==> src/rtl/multicycle_control.sv <==
// rtl/multicycle_control.sv - multicycle CPU control FSM with memory wait timeout (optional ILLEGAL_TRAP_EN)
module multicycle_control #(
    parameter int MEM_TIMEOUT = 255
) (
    input  logic       clk,
    input  logic       rst_n,
    input  logic [6:0] opcode,
    input  logic [2:0] funct3,
    input  logic       zero,
    input  logic       mem_ready,
    output logic       pc_write,
    output logic       ir_write,
    output logic       reg_write,
    output logic       mem_read,
    output logic       mem_write,
    output logic       alu_src,
    output logic       bus_err,
    output logic [1:0] imm_select,
    output logic [2:0] state_o
);

    typedef enum logic [2:0] {
        FETCH     = 3'd0,
        DECODE    = 3'd1,
        EXECUTE   = 3'd2,
        MEM       = 3'd3,
`ifdef ILLEGAL_TRAP_EN
        WRITEBACK = 3'd4,
        TRAP      = 3'd5
`else
        WRITEBACK = 3'd4
`endif
    } state_t;

    localparam logic [6:0] OP_R      = 7'b0110011;
    localparam logic [6:0] OP_I      = 7'b0010011;
    localparam logic [6:0] OP_LOAD   = 7'b0000011;
    localparam logic [6:0] OP_STORE  = 7'b0100011;
    localparam logic [6:0] OP_BRANCH = 7'b1100011;

    localparam logic [7:0] TIMEOUT_CNT = 8'(MEM_TIMEOUT);

    state_t     state;
    state_t     state_next;
    logic [7:0] wait_cnt;

    logic is_r;
    logic is_i;
    logic is_load;
    logic is_store;
    logic is_branch;
    logic is_legal;
    logic in_wait_state;
    logic timeout;
    logic branch_taken;
    logic [1:0] imm_dec;

    assign is_r      = (opcode == OP_R);
    assign is_i      = (opcode == OP_I);
    assign is_load   = (opcode == OP_LOAD);
    assign is_store  = (opcode == OP_STORE);
    assign is_branch = (opcode == OP_BRANCH);
    assign is_legal  = is_r | is_i | is_load | is_store | is_branch;

    // Only FETCH and MEM wait on memory; a late mem_ready still beats the timeout.
    assign in_wait_state = (state == FETCH) || (state == MEM);
    assign timeout       = in_wait_state && !mem_ready && (wait_cnt == TIMEOUT_CNT);

    // BEQ and BNE are the only taken branch kinds.
    assign branch_taken = ((funct3 == 3'b000) && zero) || ((funct3 == 3'b001) && !zero);

    // Immediate format select from opcode; R-type and unknown opcodes use 00.
    always_comb begin
        imm_dec = 2'b00;
        if (is_store)
            imm_dec = 2'b01;
        else if (is_branch)
            imm_dec = 2'b10;
    end

    assign state_o = state;

    // State register; reset forces FETCH without waiting for a clock.
    always_ff @(posedge clk or negedge rst_n) begin
        if (!rst_n)
            state <= FETCH;
        else
            state <= state_next;
    end

    // Wait counter: cleared on any state entry or timeout, counts idle memory cycles.
    always_ff @(posedge clk or negedge rst_n) begin
        if (!rst_n)
            wait_cnt <= 8'd0;
        else if (timeout || (state_next != state))
            wait_cnt <= 8'd0;
        else if (in_wait_state && !mem_ready)
            wait_cnt <= wait_cnt + 8'd1;
    end

    // Next-state and output decode; pulses are masked while reset is held.
    always_comb begin
        state_next = state;
        pc_write   = 1'b0;
        ir_write   = 1'b0;
        reg_write  = 1'b0;
        mem_read   = 1'b0;
        mem_write  = 1'b0;
        alu_src    = 1'b0;
        bus_err    = 1'b0;
        imm_select = 2'b00;

        case (state)
            FETCH: begin
                if (timeout) begin
                    bus_err    = 1'b1;
                    state_next = FETCH;
                end else begin
                    mem_read = 1'b1;
                    if (mem_ready) begin
                        ir_write   = 1'b1;
                        pc_write   = 1'b1;
                        state_next = DECODE;
                    end
                end
            end

            DECODE: begin
                imm_select = imm_dec;
                if (is_legal)
                    state_next = EXECUTE;
                else
`ifdef ILLEGAL_TRAP_EN
                    state_next = TRAP;
`else
                    state_next = FETCH;
`endif
            end

            EXECUTE: begin
                imm_select = imm_dec;
                alu_src    = !(is_r || is_branch);
                if (is_branch) begin
                    pc_write   = branch_taken;
                    state_next = FETCH;
                end else if (is_load || is_store)
                    state_next = MEM;
                else if (is_r || is_i)
                    state_next = WRITEBACK;
                else
                    state_next = FETCH;
            end

            MEM: begin
                if (timeout) begin
                    bus_err    = 1'b1;
                    state_next = FETCH;
                end else begin
                    mem_read  = is_load;
                    mem_write = is_store;
                    if (mem_ready)
                        state_next = is_load ? WRITEBACK : FETCH;
                end
            end

            WRITEBACK: begin
                reg_write  = 1'b1;
                state_next = FETCH;
            end

`ifdef ILLEGAL_TRAP_EN
            TRAP: begin
                bus_err    = 1'b1;
                state_next = TRAP;
            end
`endif

            default: state_next = FETCH;
        endcase

        if (!rst_n) begin
            ir_write  = 1'b0;
            pc_write  = 1'b0;
            reg_write = 1'b0;
            bus_err   = 1'b0;
        end
    end

endmodule

==> config.mk <==
export PLATFORM = asap7
export DESIGN_NAME = multicycle_control
export DESIGN_NICKNAME = d
export VERILOG_FILES = /design/src/rtl/multicycle_control.sv
export SDC_FILE = /design/constraint.sdc
export NUM_CORES = 1
export LEC_CHECK = 0
export ABC_CLOCK_PERIOD_IN_PS = 370
export BUFFER_PORTS_ARGS = -buffer_cell BUFx4_ASAP7_75t_R
export CELL_PAD_IN_SITES_DETAIL_PLACEMENT = 1
export CELL_PAD_IN_SITES_GLOBAL_PLACEMENT = 1
export CORE_ASPECT_RATIO = 0.75
export CORE_MARGIN = 1
export CORE_UTILIZATION = 36
export CORNER = WC
export CTS_CLUSTER_DIAMETER = 50
export CTS_CLUSTER_SIZE = 20
export DETAILED_ROUTE_END_ITERATION = 6
export HOLD_SLACK_MARGIN = 10.0
export PLACE_DENSITY_LB_ADDON = 0.15
export SLEW_MARGIN = 40
export SYNTH_ARGS = -nofsm -noshare
export SYNTH_HDL_FRONTEND = slang
export SYNTH_SLANG_ARGS = --single-unit
==> constraint.sdc <==
# times in ps, capacitances in fF
create_clock -name clk -period 370 [get_ports clk]
set_input_delay 18.5 -clock clk [delete_from_list [all_inputs] [get_ports clk]]
set_output_delay 18.5 -clock clk [all_outputs]
set_load 0.5 [all_outputs]
==> results.cfg, run 1 <==
[outcome]
status = complete, but fails checks
violations = negative setup slack

[sta]
rsz0062_at_grt = true
skew_ps = 4.40
min_period_over_period_pct = 129
setup_slack_ps = -106
max-slew-margin-rel_pct = 62.1
drv_slew = 0
maxClockFrequency_mhz = 2100
min_period_ps = 476
hold_viol = 0
whs_ps = 16.9
tightest_slew_ps = 121
setup_viol = 17

[setup_path]
startpoint = wait_cnt[0]$_DFF_PN0_
path_common_cell = AND2x4
r2r-end = wait_cnt[7]$_DFF_PN0_
r2r_cells = 8
worstPathArrival_ps = 457
crit_end = mem_read
crit_chain = OR5x2 -> OR4x1 -> OR3x1 -> AND2x4 -> AND2x4 -> BUFx6f
path_class = reg -> out
required_ps = 352
critPathSlowestCell = DFFASRHQNx1
startpoint_type = flip-flop
worst-path-max-fanout = 3
r2r_slack_ps = -90
critPathMaxStageDelay_ps = 99
reg2reg_from = wait_cnt[0]$_DFF_PN0_
endpoint_kind = output pin

[route]
vias = 1098
drtAntennaViolNets = 0
drc = 0
firstDrtPassIters = 3
drtIter0Drc = 16
totalWireLength_um = 311
via_per_inst = 5.69
wl_per_cell_um = 1.61

[synth]
synth_seq_area_share_pct = 36.0
synthDistinctLibCells = 23
syn-cell-area_um2 = 11.6
ys_ff_latch = 11
syn_area_per_cell_um2 = 0.129
ys.warnings.count = 1
netlist_instances = 90

[global_routing]
grt_pass1_wl_um = 504
gr-max-usage-layer = M2
gr-usage-m3_pct = 12.8
use_m4_pct = 3.06
grt_pass1_vias = 1132
grt_usage_pct = 6.62
overflow = 0
use_m2_pct = 14.0
grt_max_degree = 12

[power]
power_uw = 55.8
peakVddDrop_uv = 1030
p_leak_nw = 287
pwr_density_cell_nw_per_um2 = 2970

[die]
core_area_um2 = 29.7
start_util_pct = 39.0
die_h_um = 6.91
die_area_um2 = 59.1
boundaryPins = 26
rows = 17
die_width_um = 8.55

[cts]
cts_max_level = 1
clock_sinks = 11
cts_tree = built
cts_buffers = 3
cts.clk_slew.worst_paths_ps = 33
clk_latency_ps = 60
ctsRootBufferMaster = BUFx2
ctsLongestPathBuffers = 2

[finish]
final_nets = 174
drive_above_1_share_pct = 57.2
instances_no_fill = 193
area_delta_synth_final_pct = 62.1
multi_input_area_um2 = 6.63
seq_area_um2 = 4.17
fin_util_pct = 63.2
fillers = 240
design_area_um2 = 18.8
antenna_cells = 0

[min_path]
hold_path_class = in -> async

[placement]
post_dp_cell_area_um2 = 16.9
place_hpwl_um = 238
gp_congestion = 0.510
io_buffers = 25
placed_cells = 176

[run]
maxCapViolCount = 0
==> stage by stage <==
stage | worst slack, ps | setup TNS [ps]
2_1_floorplan | -33.6 | -250
3_3_place_gp | -39.3 | -281
3_5_place_dp | -47.7 | -359
4_1_cts | -109 | -933
5_1_grt | -118 | -1361
6_report | -106 | -1154
==> synthesized netlist by cell type <==
cell / n / area (um2)
OR2x2: 1 / 0.0875
AND4x2: 9 / 1.05
BUFx2: 1 / 0.0729
AND3x1: 9 / 0.787
OR4x1: 3 / 0.306
OA211x2: 1 / 0.117
OA21x2: 4 / 0.408
BUFx5: 1 / 0.117
OR5x2: 1 / 0.131
AND5x1: 1 / 0.117
OR3x1: 6 / 0.525
AND2x4: 2 / 0.292
AO32x1: 1 / 0.117
OAI21x1: 3 / 0.350
AND4x1: 1 / 0.102
AND2x2: 5 / 0.437
NOR2x1: 6 / 0.525
TIEHIx1: 1 / 0.0437
AO21x1: 2 / 0.175
XOR2x2: 6 / 0.962
INVx1: 14 / 0.612
NAND2x1: 1 / 0.0875
DFFASRHQNx1: 11 / 4.17
==> what timing repair did <==
| action | CTS | global route |
|---|---|---|
| hold buffers | 2 | 0 |
| endpoints found under the hold margin | 11 | 0 |
| endpoints found under the setup margin | 14 | 19 |
| setup buffers | 7 | 4 |
| resized for setup | 18 | 7 |
| pin swaps | 6 | 5 |
| gates cloned | 0 | 0 |
==> worst max-delay path: cells and delay by family (launching register included) <==
family        cells  cell delay, ps
buf+inv           1              23
flops             1              99
simple gates      5             275
==> placed cells by master, fill, tap and decap left out <==
master and count:
AND2x2 4, AND3x1 9, BUFx3 2, AND2x4 3, AND4x1 1, AO32x1 1
BUFx4f 2, BUFx6f 11, OAI21x1 3, OR4x1 3, AO21x1 2, INVx1 13
BUFx2 28, BUFx4 18, NOR2x1 6, TIEHIx1 11, OR3x1 6, INVx2 1
OR2x2 1, OA211x2 1, OA21x2 4, OR5x2 1, XOR2x2 6, DFFASRHQNx1 11
AND4x2 9, NAND2x1 1, AND5x1 1
==> kinds of logic after synthesis <==
logic type	share of synthesized area, %
xor+xnor	8.30
simple gates	38.4
other cells	0.377
compound gates	10.1
flops	36.0
buf+inv	6.92
==> registers in the layout, indices dropped and copies added (netlist names) <==
register	count
wait_cnt	8
state_o	3
==> worst min-delay path by stage <==
| stage | slack (ps) | end |
|---|---|---|
| floorplan | -10 | state_o[0]$_DFF_PN0_ |
| global placement | 29 | wait_cnt[5]$_DFF_PN0_ |
| detailed placement | 29 | wait_cnt[5]$_DFF_PN0_ |
| CTS | 17 | wait_cnt[5]$_DFF_PN0_ |
| global route | 17 | wait_cnt[5]$_DFF_PN0_ |
| finish | 17 | wait_cnt[5]$_DFF_PN0_ |
==> per-layer routing <==
metal / wire [um] / up-vias / share of wire, %
M7: 0 / - / 0
M6: 0 / 0 / 0
M5: 14 / 0 / 4.5
M4: 26 / 17 / 8.4
M3: 145 / 69 / 47
M2: 125 / 572 / 40
M1: - / 440 / -
==> report_power, final <==
part           leakage, nW  total [mW]  switching, mW  internal, mW
logic                  262      0.0190        0.00785        0.0109
registers             20.9      0.0190       0.000842        0.0182
clock network         3.77      0.0177        0.00921       0.00851
total                  287      0.0558         0.0179        0.0376
==> final cells by class <==
| cell class | count | share of cell area, % |
|---|---|---|
| Clock buffer | 4 | 1.55 |
| Inverter | 14 | 3.34 |
| Multi-Input combinational cell | 62 | 35.3 |
| Sequential cell | 11 | 22.2 |
| Tap cell | 34 | 5.28 |
| Tie cell | 11 | 2.56 |
| Timing Repair Buffer | 57 | 29.8 |
Power figures use the tool's default switching activity.
==> inputs of run 2 (changes only) <==
- CELL_PAD_IN_SITES_DETAIL_PLACEMENT: 1 -> 0
==> run 2 against run 1 <==
Effect of this change: the flow still finishes with violations (negative setup slack); combinational power about the same; first-iteration DRC count is 38% lower; utilization is 1.0 points lower; clock power about the same; highest routed layer unchanged.
==> results.cfg, run 2 (synthesis results as in run 1) <==
[route]
drtIter0Drc = 10
totalWireLength_um = 262
firstDrtPassIters = 3
drtAntennaViolNets = 0
via_per_inst = 5.60
drc = 0
wl_per_cell_um = 1.38
vias = 1064

[setup_path]
worstPathArrival_ps = 459
path_common_cell = AND2x4
critPathMaxStageDelay_ps = 102
startpoint_type = flip-flop
reg2reg_from = wait_cnt[0]$_DFF_PN0_
path_class = reg -> out
crit_chain = OR5x2 -> OR4x1 -> OR3x1 -> AND2x4 -> AND2x4 -> BUFx6f
required_ps = 352
r2r_cells = 8
worst-path-max-fanout = 3
r2r-end = wait_cnt[4]$_DFF_PN0_
critPathSlowestCell = DFFASRHQNx1
path_buf_inv = 1
path_delay_family = simple AND/OR/NAND/NOR gates
startpoint = wait_cnt[0]$_DFF_PN0_
endpoint_kind = output pin
r2r_slack_ps = -93

[die]
start_util_pct = 39.0
die_width_um = 8.55
boundaryPins = 26
die_area_um2 = 59.1
rows = 17
core_area_um2 = 29.7
die_h_um = 6.91

[global_routing]
grt_pass1_wl_um = 440
grt_max_degree = 12
grt_pass1_vias = 1023
overflow = 0
grt_usage_pct = 5.70

[finish]
final_nets = 171
antenna_cells = 0
largest_reg_flops = 8
final_common_cell = BUFx2
area_delta_synth_final_pct = 59.5
design_area_um2 = 18.5
registers.top_by_ff_count = wait_cnt
final_cell_mix = 26 x BUFx2, 18 x BUFx4, 13 x INVx1
drive_above_1_share_pct = 56.4

[placement]
gp_congestion = 0.510
io_buffers = 25
post_dp_cell_area_um2 = 16.9
place_hpwl_um = 210

[power]
p_leak_nw = 275
peakVddDrop_uv = 921
pwr_density_cell_nw_per_um2 = 3010

[sta]
setup_viol = 17
setup_slack_ps = -107
maxClockFrequency_mhz = 2100
tightest_slew_ps = 112
min_period_over_period_pct = 129
skew_ps = 3.72
max-slew-margin-rel_pct = 65.0
whs_ps = 17.9
hold_viol = 0
min_period_ps = 477
rsz0062_at_grt = true
drv_slew = 0

[cts]
cts_max_level = 1
ctsLongestPathBuffers = 2
cts_buffers = 3
cts_tree = built
clock_sinks = 11
clk_latency_ps = 59
ctsRootBufferMaster = BUFx2
cts.clk_slew.worst_paths_ps = 31

[outcome]
violations = negative setup slack
status = complete, but fails checks

[run]
maxCapViolCount = 0

[min_path]
hold_path_class = in -> async
[run 2: report_power, final]
| group | switching, mW | internal (mW) |
|---|---|---|
| sequential | 0.000870 | 0.0182 |
| clock | 0.00898 | 0.00851 |
| combinational | 0.00770 | 0.0111 |
[run 2: worst max path at each step]
stage | slack, ps | to | cells after the start
after CTS | -111 | mem_read | 6
after global routing | -117 | mem_read | 6
final | -107 | mem_read | 6
after detailed placement | -48 | mem_read | 6
after global placement | -39 | mem_read | 6
after floorplan | -34 | mem_read | 5
[run 2: metal layers]
layer	global-route usage, %	wire, um	vias up
M7	0	0	-
M6	0	0	0
M5	2.54	14	0
M4	2.79	24	15
M3	9.46	109	64
M2	13.4	114	551
M1	-	-	434
[run 2: what timing repair did]
item / CTS / global route
resized for setup: 16 / 9
pin swaps: 9 / 6
setup buffers: 4 / 4
endpoints found under the hold margin: 11 / 0
hold buffers: 2 / 0
setup endpoints to repair: 14 / 17
[run 2: worst register-to-register path: stages, from the launching register on]
cell         delay (ps)
DFFASRHQNx1         102
OR5x2                93
OR4x1                60
OR3x1                58
AND2x4               37
BUFx2                30
BUFx6f               26
BUFx6f               26
AND4x2               27
[run 2: per-stage QoR]
stage	setup WS, ps	util [%]	setup TNS [ps]	total power [mW]	instances
floorplan	-33.6	-	-250	0.0289	100
global placement	-39.3	56.7	-281	0.0369	176
detailed placement	-48.0	56.7	-352	0.0370	176
CTS	-111	60.2	-853	0.0555	186
global route	-117	62.2	-1205	0.0576	190
finish	-107	62.2	-1071	0.0556	190
[run 2: cell type report]
class                           instances  area, um2
Clock buffer                            4      0.292
Fill cell                             180       11.3
Inverter                               14      0.642
Tie cell                               11      0.481
Multi-Input combinational cell         62       6.63
Timing Repair Buffer                   54       5.28
Tap cell                               34      0.991
Sequential cell                        11       4.17
==> inputs of run 3 (changes only) <==
- BUFFER_PORTS_ARGS: -buffer_cell BUFx4_ASAP7_75t_R -> -buffer_cell BUFx2_ASAP7_75t_R
==> run 3 against run 2 <==
Effect of this change: the run still ends with negative setup slack unresolved; wire length shrank 1.5%; non-clock buffer count fell by 3; critical path depth unchanged; utilization is 2.8 points lower; critical path type unchanged; largest power group is now the clock network; highest routed layer unchanged; count of clock-buffer cells in the layout did not move.
==> results.cfg, run 3 (synthesis results as in run 1) <==
[outcome]
status = complete, but fails checks
violations = negative setup slack

[die]
boundaryPins = 26
die_area_um2 = 59.1
rows = 17
die_h_um = 6.91
die_width_um = 8.55
start_util_pct = 39.0
core_area_um2 = 29.7

[finish]
instances_no_fill = 187
fin_util_pct = 59.3
final_common_cell = BUFx2
drive_above_1_share_pct = 55.6
final_nets = 168
registers.top_by_ff_count = wait_cnt
final_cell_mix = 37 x BUFx2, 13 x INVx1, 11 x BUFx3, 11 x DFFASRHQNx1, 11 x TIEHIx1
largest_reg_flops = 8
area_delta_synth_final_pct = 52.2
antenna_cells = 0

[global_routing]
grt_pass1_vias = 1023
grt_usage_pct = 5.67
overflow = 0
grt_pass1_wl_um = 433
grt_max_degree = 12

[route]
totalWireLength_um = 258
drtAntennaViolNets = 0
drc = 0
wl_per_cell_um = 1.38
drtIter0Drc = 20
firstDrtPassIters = 2
vias = 1030
via_per_inst = 5.51

[setup_path]
r2r_cells = 8
path_common_cell = AND2x4
r2r-end = wait_cnt[7]$_DFF_PN0_
required_ps = 352
worstPathArrival_ps = 456
startpoint_type = flip-flop
path_class = reg -> out
worst-path-max-fanout = 3
path_delay_family = simple AND/OR/NAND/NOR gates
crit_chain = OR5x2 -> OR4x1 -> OR3x1 -> AND2x4 -> AND2x4 -> BUFx6f
endpoint_kind = output pin
startpoint = wait_cnt[4]$_DFF_PN0_
r2r_slack_ps = -89
reg2reg_from = wait_cnt[4]$_DFF_PN0_
cp.depth = 6
critPathSlowestCell = DFFASRHQNx1
path_buf_inv = 1
critPathMaxStageDelay_ps = 98

[cts]
ctsRootBufferMaster = BUFx2
clk_latency_ps = 60
cts_buffers = 3
cts.clk_slew.worst_paths_ps = 33
cts_tree = built
clock_sinks = 11
cts_max_level = 1
ctsLongestPathBuffers = 2

[sta]
whs_ps = 15.7
setup_viol = 17
min_period_ps = 474
min_period_over_period_pct = 128
drv_slew = 0
rsz0062_at_grt = true
skew_ps = 3.82
fin_setup_tns_ps = -1042
setup_slack_ps = -104
tightest_slew_ps = 112
hold_viol = 0
max-slew-margin-rel_pct = 64.9
maxClockFrequency_mhz = 2110

[placement]
placed_cells = 171
io_buffers = 25
gp_congestion = 0.504
place_hpwl_um = 202

[power]
pwr_density_cell_nw_per_um2 = 3500
peakVddDrop_uv = 1330
p_leak_nw = 243
power_uw = 61.8

[min_path]
hold_path_class = in -> async

[run]
maxCapViolCount = 0
[run 3: how the worst max path moves through the flow]
stage | to | slack, ps
final | mem_read | -104
after floorplan | mem_read | -34
after global routing | mem_read | -117
after CTS | mem_read | -108
after detailed placement | wait_cnt[7]$_DFF_PN0_ | -41
after global placement | wait_cnt[7]$_DFF_PN0_ | -34
[run 3: worst reg2reg max path: cells and delay by family (launching register included)]
family                 cells  stage delay [ps]
AND/OR/NAND/NOR            5              274
flip-flops                 1               98
buffers and inverters      3               82
[run 3: what timing repair did]
item | CTS | global route
gates resized for setup | 15 | 13
setup buffers | 10 | 4
hold buffers | 2 | 0
setup endpoints to repair | 16 | 18
pin swaps | 10 | 8
hold endpoints to repair | 11 | 0
[run 3: area by class of cell]
type,count,area (um2)
clock buffer,4,0.423
fill,175,12.1
inverter,14,0.627
multi-input combinational,62,6.63
sequential,11,4.17
tap,34,0.991
tie,11,0.481
timing repair buffer,51,4.32
[run 3: metal layers]
layer | wire, um | vias to the layer above | track usage (%)
M1 | - | 428 | -
M2 | 110 | 527 | 13.6
M3 | 106 | 58 | 9.24
M4 | 27 | 17 | 2.93
M5 | 13 | 0 | 2.32
M6 | 0 | 0 | 0
M7 | 0 | - | 0
[run 3: where the power goes]
part / switching [mW] / total (mW) / internal [mW]
Clock: 0.00963 / 0.0249 / 0.0153
Sequential: 0.000821 / 0.0190 / 0.0182
Combinational: 0.00772 / 0.0179 / 0.00998
Total: 0.0182 / 0.0618 / 0.0434
[run 3: per-stage QoR]
stage | cell area, um2 | setup WS [ps]
after global placement | 15.7 | -33.8
after CTS | 17.3 | -108
after detailed placement | 15.7 | -41.3
after floorplan | 12.0 | -33.6
final | 17.6 | -104
after global routing | 17.6 | -117
